==> src/rtl/ps2_device_tx_pkg.sv <==
// Shared PS/2 device-transmit definitions: frame length, FSM states, parity.
package ps2_device_tx_pkg;

    localparam int unsigned FRAME_LEN = 11;

    typedef enum logic [1:0] {
        ST_IDLE    = 2'd0,
        ST_SEND    = 2'd1,
        ST_GAP     = 2'd2,
        ST_INHIBIT = 2'd3
    } state_t;

    function automatic logic odd_parity(input logic [7:0] data);
        return ~^data;
    endfunction

endpackage

==> src/rtl/ps2_tx_fifo.sv <==
// Byte FIFO with peek-at-head and explicit pop; head stays put until popped.
module ps2_tx_fifo #(
    parameter int unsigned DEPTH = 8
) (
    input  logic                           clock,
    input  logic                           reset,
    input  logic                           wr_en,
    input  logic [7:0]                     wr_data,
    input  logic                           pop,
    output logic [7:0]                     head,
    output logic [$clog2(DEPTH + 1)-1:0]   count,
    output logic                           full,
    output logic                           empty
);

    localparam int unsigned PTR_W = $clog2(DEPTH);
    localparam int unsigned CNT_W = $clog2(DEPTH + 1);

    logic [7:0]       r_mem [DEPTH];
    logic [PTR_W-1:0] r_wr_ptr;
    logic [PTR_W-1:0] r_rd_ptr;
    logic [CNT_W-1:0] r_count;
    logic             w_wr;
    logic             w_rd;

    assign full  = (r_count == CNT_W'(DEPTH));
    assign empty = (r_count == '0);
    assign count = r_count;
    assign head  = r_mem[r_rd_ptr];
    assign w_wr  = wr_en && !full;
    assign w_rd  = pop && !empty;

    // Storage carries no reset; only pointers and count are cleared.
    always_ff @(posedge clock) begin
        if (w_wr) begin
            r_mem[r_wr_ptr] <= wr_data;
        end
    end

    always_ff @(posedge clock) begin
        if (reset) begin
            r_wr_ptr <= '0;
            r_rd_ptr <= '0;
            r_count  <= '0;
        end else begin
            if (w_wr) begin
                r_wr_ptr <= r_wr_ptr + PTR_W'(1);
            end
            if (w_rd) begin
                r_rd_ptr <= r_rd_ptr + PTR_W'(1);
            end
            case ({w_wr, w_rd})
                2'b10:   r_count <= r_count + CNT_W'(1);
                2'b01:   r_count <= r_count - CNT_W'(1);
                default: r_count <= r_count;
            endcase
        end
    end

endmodule

==> src/rtl/ps2_device_tx.sv <==
// Keyboard-side PS/2 transmitter: buffers scan-code bytes and serialises them
// as 11-bit device-to-host frames, backing off whenever the host inhibits.
module ps2_device_tx
    import ps2_device_tx_pkg::*;
#(
    parameter int unsigned CLK_DIV    = 50,
    parameter int unsigned FIFO_DEPTH = 8,
    parameter int unsigned IDLE_GAP   = 100
) (
    input  logic                                clock,
    input  logic                                reset,
    input  logic                                in_valid,
    input  logic [7:0]                          in_data,
    output logic                                in_ready,
    input  logic                                host_inhibit,
    output logic                                ps2_clk,
    output logic                                ps2_data,
    output logic                                busy,
    output logic [$clog2(FIFO_DEPTH + 1)-1:0]   fifo_count
);

    localparam int unsigned CNT_MAX = (CLK_DIV > IDLE_GAP) ? CLK_DIV : IDLE_GAP;
    localparam int unsigned CNT_W   = $clog2(CNT_MAX);
    localparam int unsigned BIT_W   = $clog2(FRAME_LEN);
    localparam int unsigned SHIFT_W = FRAME_LEN - 1;

    state_t             r_state,     w_state_nxt;
    logic [CNT_W-1:0]   r_cnt,       w_cnt_nxt;
    logic               r_low,       w_low_nxt;
    logic [BIT_W-1:0]   r_bit_idx,   w_bit_nxt;
    logic [SHIFT_W-1:0] r_shift,     w_shift_nxt;
    logic               r_ps2_clk,   w_clk_nxt;
    logic               r_ps2_data,  w_data_nxt;

    logic [7:0]         w_head;
    logic               w_full;
    logic               w_empty;
    logic               w_wr;
    logic               w_pop;
    logic               w_start;
    logic               w_can_start;
    logic               w_div_done;
    logic               w_last_bit;
    logic               w_abort;

    assign in_ready    = !w_full && !reset;
    assign w_wr        = in_valid && in_ready;
    assign w_can_start = !w_empty && !host_inhibit;
    assign w_div_done  = (r_cnt == CNT_W'(CLK_DIV - 1));
    assign w_last_bit  = (r_bit_idx == BIT_W'(FRAME_LEN - 1));
    // Once the stop bit's falling edge is issued the host has the frame.
    assign w_abort     = host_inhibit && !(w_last_bit && (r_low || w_div_done));

    assign ps2_clk     = r_ps2_clk;
    assign ps2_data    = r_ps2_data;
    assign busy        = (r_state != ST_IDLE) || (fifo_count != '0);

    ps2_tx_fifo #(
        .DEPTH   (FIFO_DEPTH)
    ) u_fifo (
        .clock   (clock),
        .reset   (reset),
        .wr_en   (w_wr),
        .wr_data (in_data),
        .pop     (w_pop),
        .head    (w_head),
        .count   (fifo_count),
        .full    (w_full),
        .empty   (w_empty)
    );

    always_ff @(posedge clock) begin
        if (reset) begin
            r_state    <= ST_IDLE;
            r_cnt      <= '0;
            r_low      <= 1'b0;
            r_bit_idx  <= '0;
            r_shift    <= '1;
            r_ps2_clk  <= 1'b1;
            r_ps2_data <= 1'b1;
        end else begin
            r_state    <= w_state_nxt;
            r_cnt      <= w_cnt_nxt;
            r_low      <= w_low_nxt;
            r_bit_idx  <= w_bit_nxt;
            r_shift    <= w_shift_nxt;
            r_ps2_clk  <= w_clk_nxt;
            r_ps2_data <= w_data_nxt;
        end
    end

    always_comb begin
        w_state_nxt = r_state;
        w_cnt_nxt   = r_cnt + CNT_W'(1);
        w_low_nxt   = r_low;
        w_bit_nxt   = r_bit_idx;
        w_shift_nxt = r_shift;
        w_clk_nxt   = r_ps2_clk;
        w_data_nxt  = r_ps2_data;
        w_pop       = 1'b0;
        w_start     = 1'b0;

        case (r_state)
            ST_IDLE: begin
                w_cnt_nxt = '0;
                w_start   = w_can_start;
            end
            ST_SEND: begin
                if (w_abort) begin
                    w_state_nxt = ST_INHIBIT;
                    w_cnt_nxt   = '0;
                    w_low_nxt   = 1'b0;
                    w_clk_nxt   = 1'b1;
                    w_data_nxt  = 1'b1;
                end else if (w_div_done) begin
                    w_cnt_nxt = '0;
                    if (!r_low) begin
                        w_low_nxt = 1'b1;
                        w_clk_nxt = 1'b0;
                    end else if (w_last_bit) begin
                        w_pop       = 1'b1;
                        w_state_nxt = ST_GAP;
                        w_low_nxt   = 1'b0;
                        w_clk_nxt   = 1'b1;
                        w_data_nxt  = 1'b1;
                    end else begin
                        // Rising edge: present the next bit for a full high phase.
                        w_low_nxt   = 1'b0;
                        w_clk_nxt   = 1'b1;
                        w_data_nxt  = r_shift[0];
                        w_shift_nxt = {1'b1, r_shift[SHIFT_W-1:1]};
                        w_bit_nxt   = r_bit_idx + BIT_W'(1);
                    end
                end
            end
            ST_GAP: begin
                if (r_cnt == CNT_W'(IDLE_GAP - 1)) begin
                    w_cnt_nxt = '0;
                    if (w_can_start) begin
                        w_start = 1'b1;
                    end else begin
                        w_state_nxt = ST_IDLE;
                    end
                end
            end
            ST_INHIBIT: begin
                w_cnt_nxt = '0;
                if (!host_inhibit) begin
                    w_state_nxt = ST_GAP;
                end
            end
            default: begin
                w_state_nxt = ST_IDLE;
            end
        endcase

        // Head byte is peeked here; it leaves the FIFO only on completion.
        if (w_start) begin
            w_state_nxt = ST_SEND;
            w_cnt_nxt   = '0;
            w_low_nxt   = 1'b0;
            w_bit_nxt   = '0;
            w_shift_nxt = {1'b1, odd_parity(w_head), w_head};
            w_clk_nxt   = 1'b1;
            w_data_nxt  = 1'b0;
        end
    end

endmodule

==> config.mk <==
export PLATFORM = asap7
export DESIGN_NAME = ps2_device_tx
export DESIGN_NICKNAME = d
export VERILOG_FILES = /design/src/rtl/ps2_device_tx_pkg.sv /design/src/rtl/ps2_tx_fifo.sv /design/src/rtl/ps2_device_tx.sv
export SDC_FILE = /design/constraint.sdc
export NUM_CORES = 1
export LEC_CHECK = 0
export BUFFER_PORTS_ARGS = -buffer_cell BUFx2_ASAP7_75t_R
export CAP_MARGIN = 20
export CORE_MARGIN = 1
export CORE_UTILIZATION = 40
export CORNER = BC
export DETAILED_ROUTE_END_ITERATION = 16
export HOLD_SLACK_MARGIN = 10.0
export PLACE_DENSITY = 0.67
export SETUP_SLACK_MARGIN = 2.0
export SLEW_MARGIN = 20
export SYNTH_ARGS = -nofsm -noshare
export SYNTH_HDL_FRONTEND = slang
export SYNTH_SLANG_ARGS = --single-unit
export TNS_END_PERCENT = 30
==> constraint.sdc <==
# times in ps, capacitances in fF
create_clock -name clock -period 850 [get_ports clock]
set_clock_uncertainty 15 [all_clocks]
set_input_delay 170 -clock clock [delete_from_list [all_inputs] [get_ports clock]]
set_output_delay 170 -clock clock [all_outputs]
set_load 1 [all_outputs]
==> results.tsv, run 1 <==
metric	value	unit
final_max_slew_viol_count	0	
synth_fp_nets	568	
finish.instance_area	75.0	sq um
ys_types	34	
synth-warning-count	1	
worst_setup_path_end_kind	output pin	
max_slew_margin	0.262	
synth-async-reset-ratio	0	
layout.filler_cells	855	
placed_cell_area	72.8	sq um
detailedRoute.firstPassIterationCount	4	
die_area	235	sq um
die_width	15.3	um
synth_adder_area_share	0.00287	
areaGrowthSynthToFinish	5.58	%
final_core_utilization	0.427	
global_route.usage.total	0.0661	
num-nets-final	567	
die_y	15.3	um
vdd.ir_drop.worst	1.16	mV
synth.avg_cell_area	0.128	sq um
power.leakage	48.0	nW
drc	0	
gp_routability_congestion	0.540	
grt_overflow	0	
combinational_family_with_the_most_area_after_synthesis	simple AND/OR/NAND/NOR gates	
port_buffers	19	
placed_cells	641	
cp_data_required_time	665	ps
critical_path.max_fanout	8	
cts.reportedPaths.clkPinSlew	22	ps
detailroute.via_count	4543	
count_of_hold_buffers_inserted_by_post_cts_repair	0	
antennaDiodeCount	0	
post_synth_and_or_nand_nor_area_fraction	0.255	
path_class	in -> out	
grt_setup_unrepaired	false	
fin_crit	410	ps
synthDominantCellAreaShare	0.419	
ctsHtreeMaxLevel	3	
sequential_fraction_of_the_synthesis_area	0.419	
syn_inst	555	
power_density	5920	mW/mm^2
cts_resized	0	
finalHoldViolCount	0	
mappedNetlistArea	71.0	sq um
drt_first_iter_violations	111	
core_area	176	sq um
initial_core_util	0.404	
synth.ff_latch_count	102	
drive_above_1_share	0.284	
dpl.hpwl	826	um
wl	1200	um
fin_cells	657	
grt_pass1_wl	1960	um
worst_pin_slew	236	ps
max_freq	2440	MHz
drt-wirelength-per-cell	1.83	um
min-delay-path-class	reg -> reg	
synth_compound_area_frac	0.213	
grt_start_max_net_pins	65	
boundaryPins	20	
detail_route.vias_per_cell	6.91	
grt_pass1_vias	4115	
netlist_top_cells_count	102 x DFFHQNx1_ASAP7_75t_R, 85 x NAND2x1_ASAP7_75t_R, 62 x INVx1_ASAP7_75t_R	
critPathArrivalTime	225	ps
numCtsBuffers	9	
synthFlopType	DFFHQNx1_ASAP7_75t_R	
critPathLaunchType	input pin	
run_status	finished, final reports clean	
numClockSinks	102	
final_antenna_net_count	0	
netlist.top_cell.by_area	DFFHQNx1_ASAP7_75t_R	
setup_viol	0	
cts_tree	built	
synth_area_leaders	DFFHQNx1_ASAP7_75t_R 42%, NAND2x1_ASAP7_75t_R 10%, OA211x2_ASAP7_75t_R 7.1%	
fp-row-count	49	
post_synthesis_share_of_cell_area_spent_on_xor_and_xnor_gates	0.0365	
maxCapViolations	0	
post_cts_repair_timing_setup_buffer_count	0	
synthMostInstantiatedCell	DFFHQNx1_ASAP7_75t_R	
clock_tree.root_cell	BUFx4_ASAP7_75t_R	
finalPower	0.444	mW
clock_latency	51	ps
fin_setup_tns	0	ps
max-clock-path-buffers	2	
finalCritPeriodShare	0.482	
logic make-up (layout without fill, tap and decap cells):
logic type / Yosys count / count (layout)
flip-flops: 102 / 102
buffers and inverters: 94 / 98
adder cells (fa/ha/maj): 1 / 1
XOR/XNOR: 16 / 16
AND/OR/NAND/NOR: 199 / 199
AO/OA/AOI/OAI: 143 / 143
stage by stage:
stage	setup WS, ps	hold WS [ps]
5_1_grt	439	20.3
6_report	440	19.5
2_1_floorplan	460	18.3
4_1_cts	441	19.8
3_5_place_dp	441	19.4
3_3_place_gp	442	19.1
per-layer routing:
metal	GRT usage	routed length [um]	vias up	part of all wire
M6	0	0	0	0
M1	-	-	1846	-
M4	0.0149	69	32	0.057
M3	0.132	585	174	0.49
M5	0.0242	36	0	0.030
M7	0	0	-	0
M2	0.151	510	2491	0.42
state kept, by name, summed over array words and instances (netlist names), named ones only:
| register | count |
|---|---|
| u_fifo.r_mem | 64 |
| r_shift | 9 |
| r_cnt | 7 |
| r_bit_idx | 4 |
| u_fifo.count | 4 |
| u_fifo.r_rd_ptr | 3 |
| u_fifo.r_wr_ptr | 3 |
| r_state | 2 |
| ps2_clk | 1 |
| ps2_data | 1 |
| r_low | 1 |
path summary, 6_finish.rpt:
path,cells after the start,slack (ps),end,startpoint
setup / recovery,3,440,in_ready,reset
hold / removal,1,19,r_shift[5],r_shift[5]
setup reg to reg,6,512,r_shift[8],flop
hold reg to reg,1,19,r_shift[5],r_shift[5]
critical path, stage by stage:
cell                 delay [ps]
BUFx2_ASAP7_75t_R            20
AOI21x1_ASAP7_75t_R          17
BUFx2_ASAP7_75t_R            17
final cells by class:
type                            count  area, sq um  share of cell area
Clock buffer                       12         1.59              0.0212
Clock inverter                      4        0.612             0.00816
Inverter                           63         2.77              0.0369
Multi-Input combinational cell    359         36.0               0.480
Sequential cell                   102         29.8               0.397
Tap cell                           98         2.86              0.0381
Timing Repair Buffer               19         1.39              0.0185
cell usage in the layout, fill, tap and decap left out:
cell,synthesis,final
BUFx2_ASAP7_75t_R,23,19
OR4x1_ASAP7_75t_R,14,14
FAx1_ASAP7_75t_R,1,1
AND2x2_ASAP7_75t_R,11,11
OR5x2_ASAP7_75t_R,1,1
XOR2x2_ASAP7_75t_R,3,3
CKINVDCx5p33_ASAP7_75t_R,0,1
AND3x1_ASAP7_75t_R,18,18
AOI221x1_ASAP7_75t_R,1,1
AOI211x1_ASAP7_75t_R,2,2
OR3x1_ASAP7_75t_R,11,11
BUFx4_ASAP7_75t_R,0,9
AO21x1_ASAP7_75t_R,40,40
INVx6_ASAP7_75t_R,0,1
AND2x4_ASAP7_75t_R,1,1
INVx3_ASAP7_75t_R,0,1
XNOR2x1_ASAP7_75t_R,2,2
XNOR2x2_ASAP7_75t_R,11,11
NOR2x1_ASAP7_75t_R,36,36
AND4x2_ASAP7_75t_R,1,1
AND4x1_ASAP7_75t_R,5,5
INVx1_ASAP7_75t_R,62,62
OR3x2_ASAP7_75t_R,2,2
INVx5_ASAP7_75t_R,0,1
BUFx4f_ASAP7_75t_R,2,2
OR3x4_ASAP7_75t_R,1,1
NAND2x1_ASAP7_75t_R,85,85
AOI21x1_ASAP7_75t_R,6,6
OAI21x1_ASAP7_75t_R,12,12
OA211x2_ASAP7_75t_R,43,43
OR2x2_ASAP7_75t_R,7,7
OR5x1_ASAP7_75t_R,4,4
OR4x2_ASAP7_75t_R,1,1
OA21x2_ASAP7_75t_R,39,39
BUFx24_ASAP7_75t_R,0,1
DFFHQNx1_ASAP7_75t_R,102,101
DFFHQNx2_ASAP7_75t_R,0,1
INVx2_ASAP7_75t_R,1,1
NAND2x2_ASAP7_75t_R,1,1
where the power goes:
part	leakage (nW)	switching [mW]	internal (mW)
logic	31.8	0.0434	0.0539
registers	14.5	0.0174	0.212
clock network	1.64	0.0661	0.0506
No activity file was read; power rests on OpenSTA's default activity.
==> run 2: changes to the inputs <==
PLACE_DENSITY = 0.69   (was 0.67)
clock period = 330 ps   (was 850 ps; I/O delays follow)
==> results.tsv, run 2 (synthesized netlist as in run 1, its figures left out) <==
metric	value	unit	change
final_core_utilization	0.432		+0.00531
min-delay-path-class	in -> reg		
finalCritPeriodShare	0.894		
fin_setup_tns	0	ps	unchanged
cts.reportedPaths.clkPinSlew	25	ps	+3 ps
critPathLaunchType	flop		
number_of_flip_flops_in_the_largest_register	64		unchanged
num-nets-final	574		+1.2%
critical_path.max_fanout	6		-2
die_width	15.3	um	unchanged
max_slew_margin	0.655		+0.393
timing.hold.worst.start	reset		
grt_overflow	0		unchanged
placed_cells	648		+1.1%
gr_busiest_metal	M2		
detailedRoute.firstPassIterationCount	3		-1
clock_latency	52	ps	about the same
core_area	176	sq um	unchanged
worst_setup_path_endpoint	u_fifo.count[2]		
fin_crit	295	ps	
r2r_cells	11		+5
timing.critical_path.mode_cell	INVx1_ASAP7_75t_R		
multiInputGateArea	36.0	sq um	unchanged
dpl.hpwl	845	um	+2.3%
layout.filler_cells	839		-1.9%
cts_resized	0		unchanged
max_freq	3390	MHz	
boundaryPins	20		unchanged
worst_setup_path_end_kind	flop		
grt_use_m3	0.141		+0.00932
drive_above_1_share	0.293		+0.00885
crit_path_start	u_fifo.count[0]		
final_antenna_net_count	0		unchanged
final_common_cell	DFFHQNx1_ASAP7_75t_R		
die_y	15.3	um	unchanged
globalRoutem2Util	0.149		-0.00245
ctsHtreeMaxLevel	3		unchanged
die_area	235	sq um	unchanged
numCtsBuffers	9		unchanged
worst_r2r_endpoint	u_fifo.count[2]		
final_max_slew_viol_count	0		unchanged
grt_setup_unrepaired	false		
critical-path-max-stage-delay	51	ps	+31 ps
grt_pass1_vias	4381		+6.5%
post_cts_repair_timing_setup_buffer_count	0		unchanged
areaGrowthSynthToFinish	6.90	%	
max-clock-path-buffers	2		unchanged
timing.final.ws_setup	35.0	ps	-405 ps
drt-wirelength-per-cell	1.83	um	+0.18%
placed_cell_area	73.6	sq um	+1.1%
setup_viol	0		unchanged
worst_pin_slew	110	ps	-126 ps
cp_cell_sequence	AND4x1 > OR5x1 > OR5x2 > OR2x2 > INVx1 > FAx1 > INVx1 > OR3x1 > OA21x2 > XNOR2x2 > AND2x2		
antennaDiodeCount	0		unchanged
detail_route.vias_per_cell	6.88		-0.44%
cp_data_required_time	361	ps	-304 ps
port_buffers	19		unchanged
finalHoldViolCount	0		unchanged
detailroute.via_count	4571		+0.62%
wl	1220	um	+1.2%
fp-row-count	49		unchanged
cpMaxStageDelayCell	DFFHQNx1_ASAP7_75t_R		
count_of_hold_buffers_inserted_by_post_cts_repair	0		unchanged
cts_tree	built		
grt_start_max_net_pins	65		unchanged
reg2reg_setup_slack	35	ps	-477 ps
global_route.usage.total	0.0671		+0.00104
clock_tree.root_cell	BUFx4_ASAP7_75t_R		
numClockSinks	102		unchanged
maxCapViolations	0		unchanged
power_density	14800	mW/mm^2	+150%
finish.instance_area	75.9	sq um	+1.2%
path_class	reg -> reg		
reg_top3	u_fifo.r_mem x64, r_shift x9, r_cnt x7		
run_status	finished, final reports clean		
grtUsagem4	0.0212		+0.00633
drc	0		unchanged
vdd.ir_drop.worst	3.56	mV	+210%
fin_cells	664		+1.1%
gp_routability_congestion	0.559		+3.4%
registers.top_by_ff_count	u_fifo.r_mem		
grt_pass1_wl	2010	um	+2.3%
drt_first_iter_violations	89		-20%
detailedPlace.worstSlack	31.8	ps	-409 ps
critPathArrivalTime	326	ps	+101 ps
r2r-start	u_fifo.count[0]		
initial_core_util	0.404		unchanged
register_area	29.8	sq um	unchanged
power.leakage	48.9	nW	+1.8%
mostFrequentLayoutCells	101 x DFFHQNx1_ASAP7_75t_R, 85 x NAND2x1_ASAP7_75t_R, 62 x INVx1_ASAP7_75t_R		
==> run 2: cell count changes in the layout (fill, tap and decap cells not counted), sizes merged <==
cell | previous run | this run
BUF | 31 | 36
CKINVDC | 1 | 3
==> run 2: worst max-delay path: cells and delay by family, from the launching register on <==
kind                       cells  cell delay (ps)
AOI/OAI and AO/OA              1               16
xor gates and xnor gates       1               20
adders and majority gates      1               17
buffers and inverters          2               18
DFF                            1               51
and+or+nand+nor                6              151
==> run 2: report_power, final <==
group / total (mW) / switching, mW / internal, mW
Sequential: 0.593 / 0.0455 / 0.547
Combinational: 0.253 / 0.113 / 0.140
Clock: 0.276 / 0.183 / 0.0923
==> run 2: cell type report <==
cell class                      instances  area share
Timing Repair Buffer                   26      0.0286
Tap cell                               98      0.0376
Multi-Input combinational cell        359       0.475
Clock inverter                          6      0.0173
Clock buffer                           10      0.0136
Inverter                               63      0.0365
Sequential cell                       102       0.392
==> run 2: stage by stage <==
stage	hold slack [ps]	power (mW)
floorplan	18.3	0.834
finish	14.4	1.12
CTS	12.7	1.13
global placement	19.1	0.860
global route	11.5	1.15
detailed placement	19.5	0.863
==> run 2: metal layers <==
| layer | vias to the layer above | wire length (um) |
|---|---|---|
| M1 | 1859 | - |
| M4 | 19 | 83 |
| M6 | 0 | 0 |
| M3 | 182 | 617 |
| M5 | 0 | 21 |
| M2 | 2511 | 493 |
| M7 | - | 0 |
==> run 2: how the worst min path moves through the flow <==
stage / endpoint / slack [ps] / depth (start not counted)
after floorplan: r_shift[1] / 18 / 1
after global placement: r_shift[6] / 19 / 1
after detailed placement: r_shift[3] / 20 / 1
after CTS: r_state[0] / 13 / 2
after global routing: r_state[0] / 12 / 2
final: r_state[0] / 14 / 2
==> run 3: changes to the inputs <==
CORE_ASPECT_RATIO = 0.75   (was default)
CORE_MARGIN = 2   (was 1)
==> results.tsv, run 3 (synthesized netlist as in run 1, its figures left out) <==
metric	value	unit	change
run_status	finished, final reports clean		
timing.final.ws_setup	34.6	ps	-0.412 ps
port_buffers	19		unchanged
finish.instance_area	75.3	sq um	-0.79%
cpMaxStageDelayCell	DFFHQNx1_ASAP7_75t_R		
timing.critical_path.mode_cell	INVx1_ASAP7_75t_R		
vdd.ir_drop.worst	4.92	mV	+38%
count_of_hold_buffers_inserted_by_post_cts_repair	0		unchanged
placed_cell_area	73.5	sq um	-0.12%
critical_path.max_fanout	6		unchanged
die_area	301	sq um	+28%
critPathLaunchType	flop		
final_core_utilization	0.433		+0.00113
grt_pass1_vias	4179		-4.6%
max-clock-path-buffers	2		unchanged
final_max_slew_viol_count	0		unchanged
path_class	reg -> reg		
min-delay-path-class	in -> reg		
maxCapViolations	0		unchanged
power_density	14900	mW/mm^2	+0.98%
finalPower	1.12	mW	+0.19%
critical-path-max-stage-delay	50	ps	about the same
core_area	174	sq um	-1.0%
fin_crit	295	ps	+0.412 ps
detail_route.vias_per_cell	6.96		+1.1%
detailroute.via_count	4543		-0.61%
final_common_cell	DFFHQNx1_ASAP7_75t_R		
die_width	19.4	um	+27%
worst_pin_slew	111	ps	+0.293 ps
cp_data_required_time	359	ps	-2 ps
multiInputGateArea	36.0	sq um	unchanged
setup_viol	0		unchanged
drive_above_1_share	0.297		+0.00373
boundaryPins	20		unchanged
initial_core_util	0.409		+0.00427
worst_setup_path_end_kind	flop		
detailedPlace.worstSlack	32.1	ps	+0.323 ps
die_y	15.5	um	+1.4%
final_antenna_net_count	0		unchanged
grt_setup_unrepaired	false		
antennaDiodeCount	0		unchanged
fin_setup_tns	0	ps	unchanged
gp_routability_congestion	0.555		-0.72%
fp-row-count	42		-14%
clock_latency	49	ps	-3 ps
placed_cells	637		-1.7%
max_slew_margin	0.654		-0.000915
layout.filler_cells	834		-0.60%
cp_cell_sequence	AND4x1 > OR5x1 > OR5x2 > OR2x2 > INVx1 > FAx1 > INVx1 > OR3x1 > OA21x2 > XNOR2x2 > AND2x2		
wl_m4	81	um	-2.4%
cts_resized	0		unchanged
numCtsBuffers	9		unchanged
grt_overflow	0		unchanged
power.leakage	49.7	nW	+1.8%
finalHoldViolCount	0		unchanged
mostFrequentLayoutCells	101 x DFFHQNx1_ASAP7_75t_R, 85 x NAND2x1_ASAP7_75t_R, 62 x INVx1_ASAP7_75t_R		
grt_pass1_wl	2000	um	-0.60%
hold_ws	15.4	ps	+1.02 ps
drt-wirelength-per-cell	1.88	um	+2.7%
cp_num_buf_inv	2		unchanged
ctsHtreeMaxLevel	3		unchanged
critPathArrivalTime	325	ps	about the same
num-nets-final	577		+0.52%
fin_cells	653		-1.7%
cts_tree	built		
cts.reportedPaths.clkPinSlew	22	ps	-4 ps
grt_start_max_net_pins	23		-65%
numClockSinks	102		unchanged
max_freq	3380	MHz	-0.14%
reg_top3	u_fifo.r_mem x64, r_shift x9, r_cnt x7		
detail_route.wirelength.m2	525	um	+6.5%
drc	0		unchanged
wl	1230	um	+0.99%
post_cts_repair_timing_setup_buffer_count	0		unchanged
global_route.usage.total	0.0498		-0.0173
dpl.hpwl	884	um	+4.6%
detailedRoute.firstPassIterationCount	3		unchanged
number_of_flip_flops_in_the_largest_register	64		unchanged
finalCritPeriodShare	0.895		+0.00125
clock_tree.root_cell	BUFx4_ASAP7_75t_R		
worstSetupPathDepth	11		unchanged
critPathTopFamily	simple AND/OR/NAND/NOR gates		
register_area	29.8	sq um	unchanged
areaGrowthSynthToFinish	6.05	%	
routed_wl_m3	592	um	-4.1%
drt_first_iter_violations	117		+31%
r2r_cells	11		unchanged
registers.top_by_ff_count	u_fifo.r_mem		
hold_path_depth	2		unchanged
[run 3: metal layers]
layer | global-route usage | part of all wire
M2 | 0.115 | 0.43
M3 | 0.0981 | 0.48
M4 | 0.0165 | 0.066
M5 | 0.0120 | 0.023
M6 | 0 | 0
M7 | 0 | 0
[run 3: final timing paths]
path	startpoint	endpoint	slack [ps]
worst max-delay path	u_fifo.count[0]	u_fifo.count[2]	35
worst min-delay path	reset	r_state[0]	15
worst max register to register	u_fifo.count[0]	u_fifo.count[2]	35
worst min register to register	r_shift[1]	r_shift[1]	19
[run 3: power by group]
part | switching, mW | leakage (nW) | total [mW] | internal, mW
registers | 0.0449 | 14.5 | 0.592 | 0.547
logic | 0.112 | 33.7 | 0.252 | 0.140
clock network | 0.158 | 1.47 | 0.280 | 0.121
total | 0.315 | 49.7 | 1.12 | 0.808
[run 3: final cells by class]
cell class | count | share of cell area
repair buffers | 29 | 0.0331
clock inverters | 3 | 0.00406
inverters | 63 | 0.0368
multi-input cells | 359 | 0.478
clock buffers | 13 | 0.0203
flip-flops and latches | 102 | 0.395
well taps | 84 | 0.0325
[run 3: worst reg2reg max path: stages, from the launching register on]
cell and delay (ps):
DFFHQNx1_ASAP7_75t_R 50, AND4x1_ASAP7_75t_R 25, OR5x1_ASAP7_75t_R 34, OR5x2_ASAP7_75t_R 48
OR2x2_ASAP7_75t_R 21, INVx1_ASAP7_75t_R 8, FAx1_ASAP7_75t_R 16, INVx1_ASAP7_75t_R 10
OR3x1_ASAP7_75t_R 12, OA21x2_ASAP7_75t_R 17, XNOR2x2_ASAP7_75t_R 20, AND2x2_ASAP7_75t_R 14
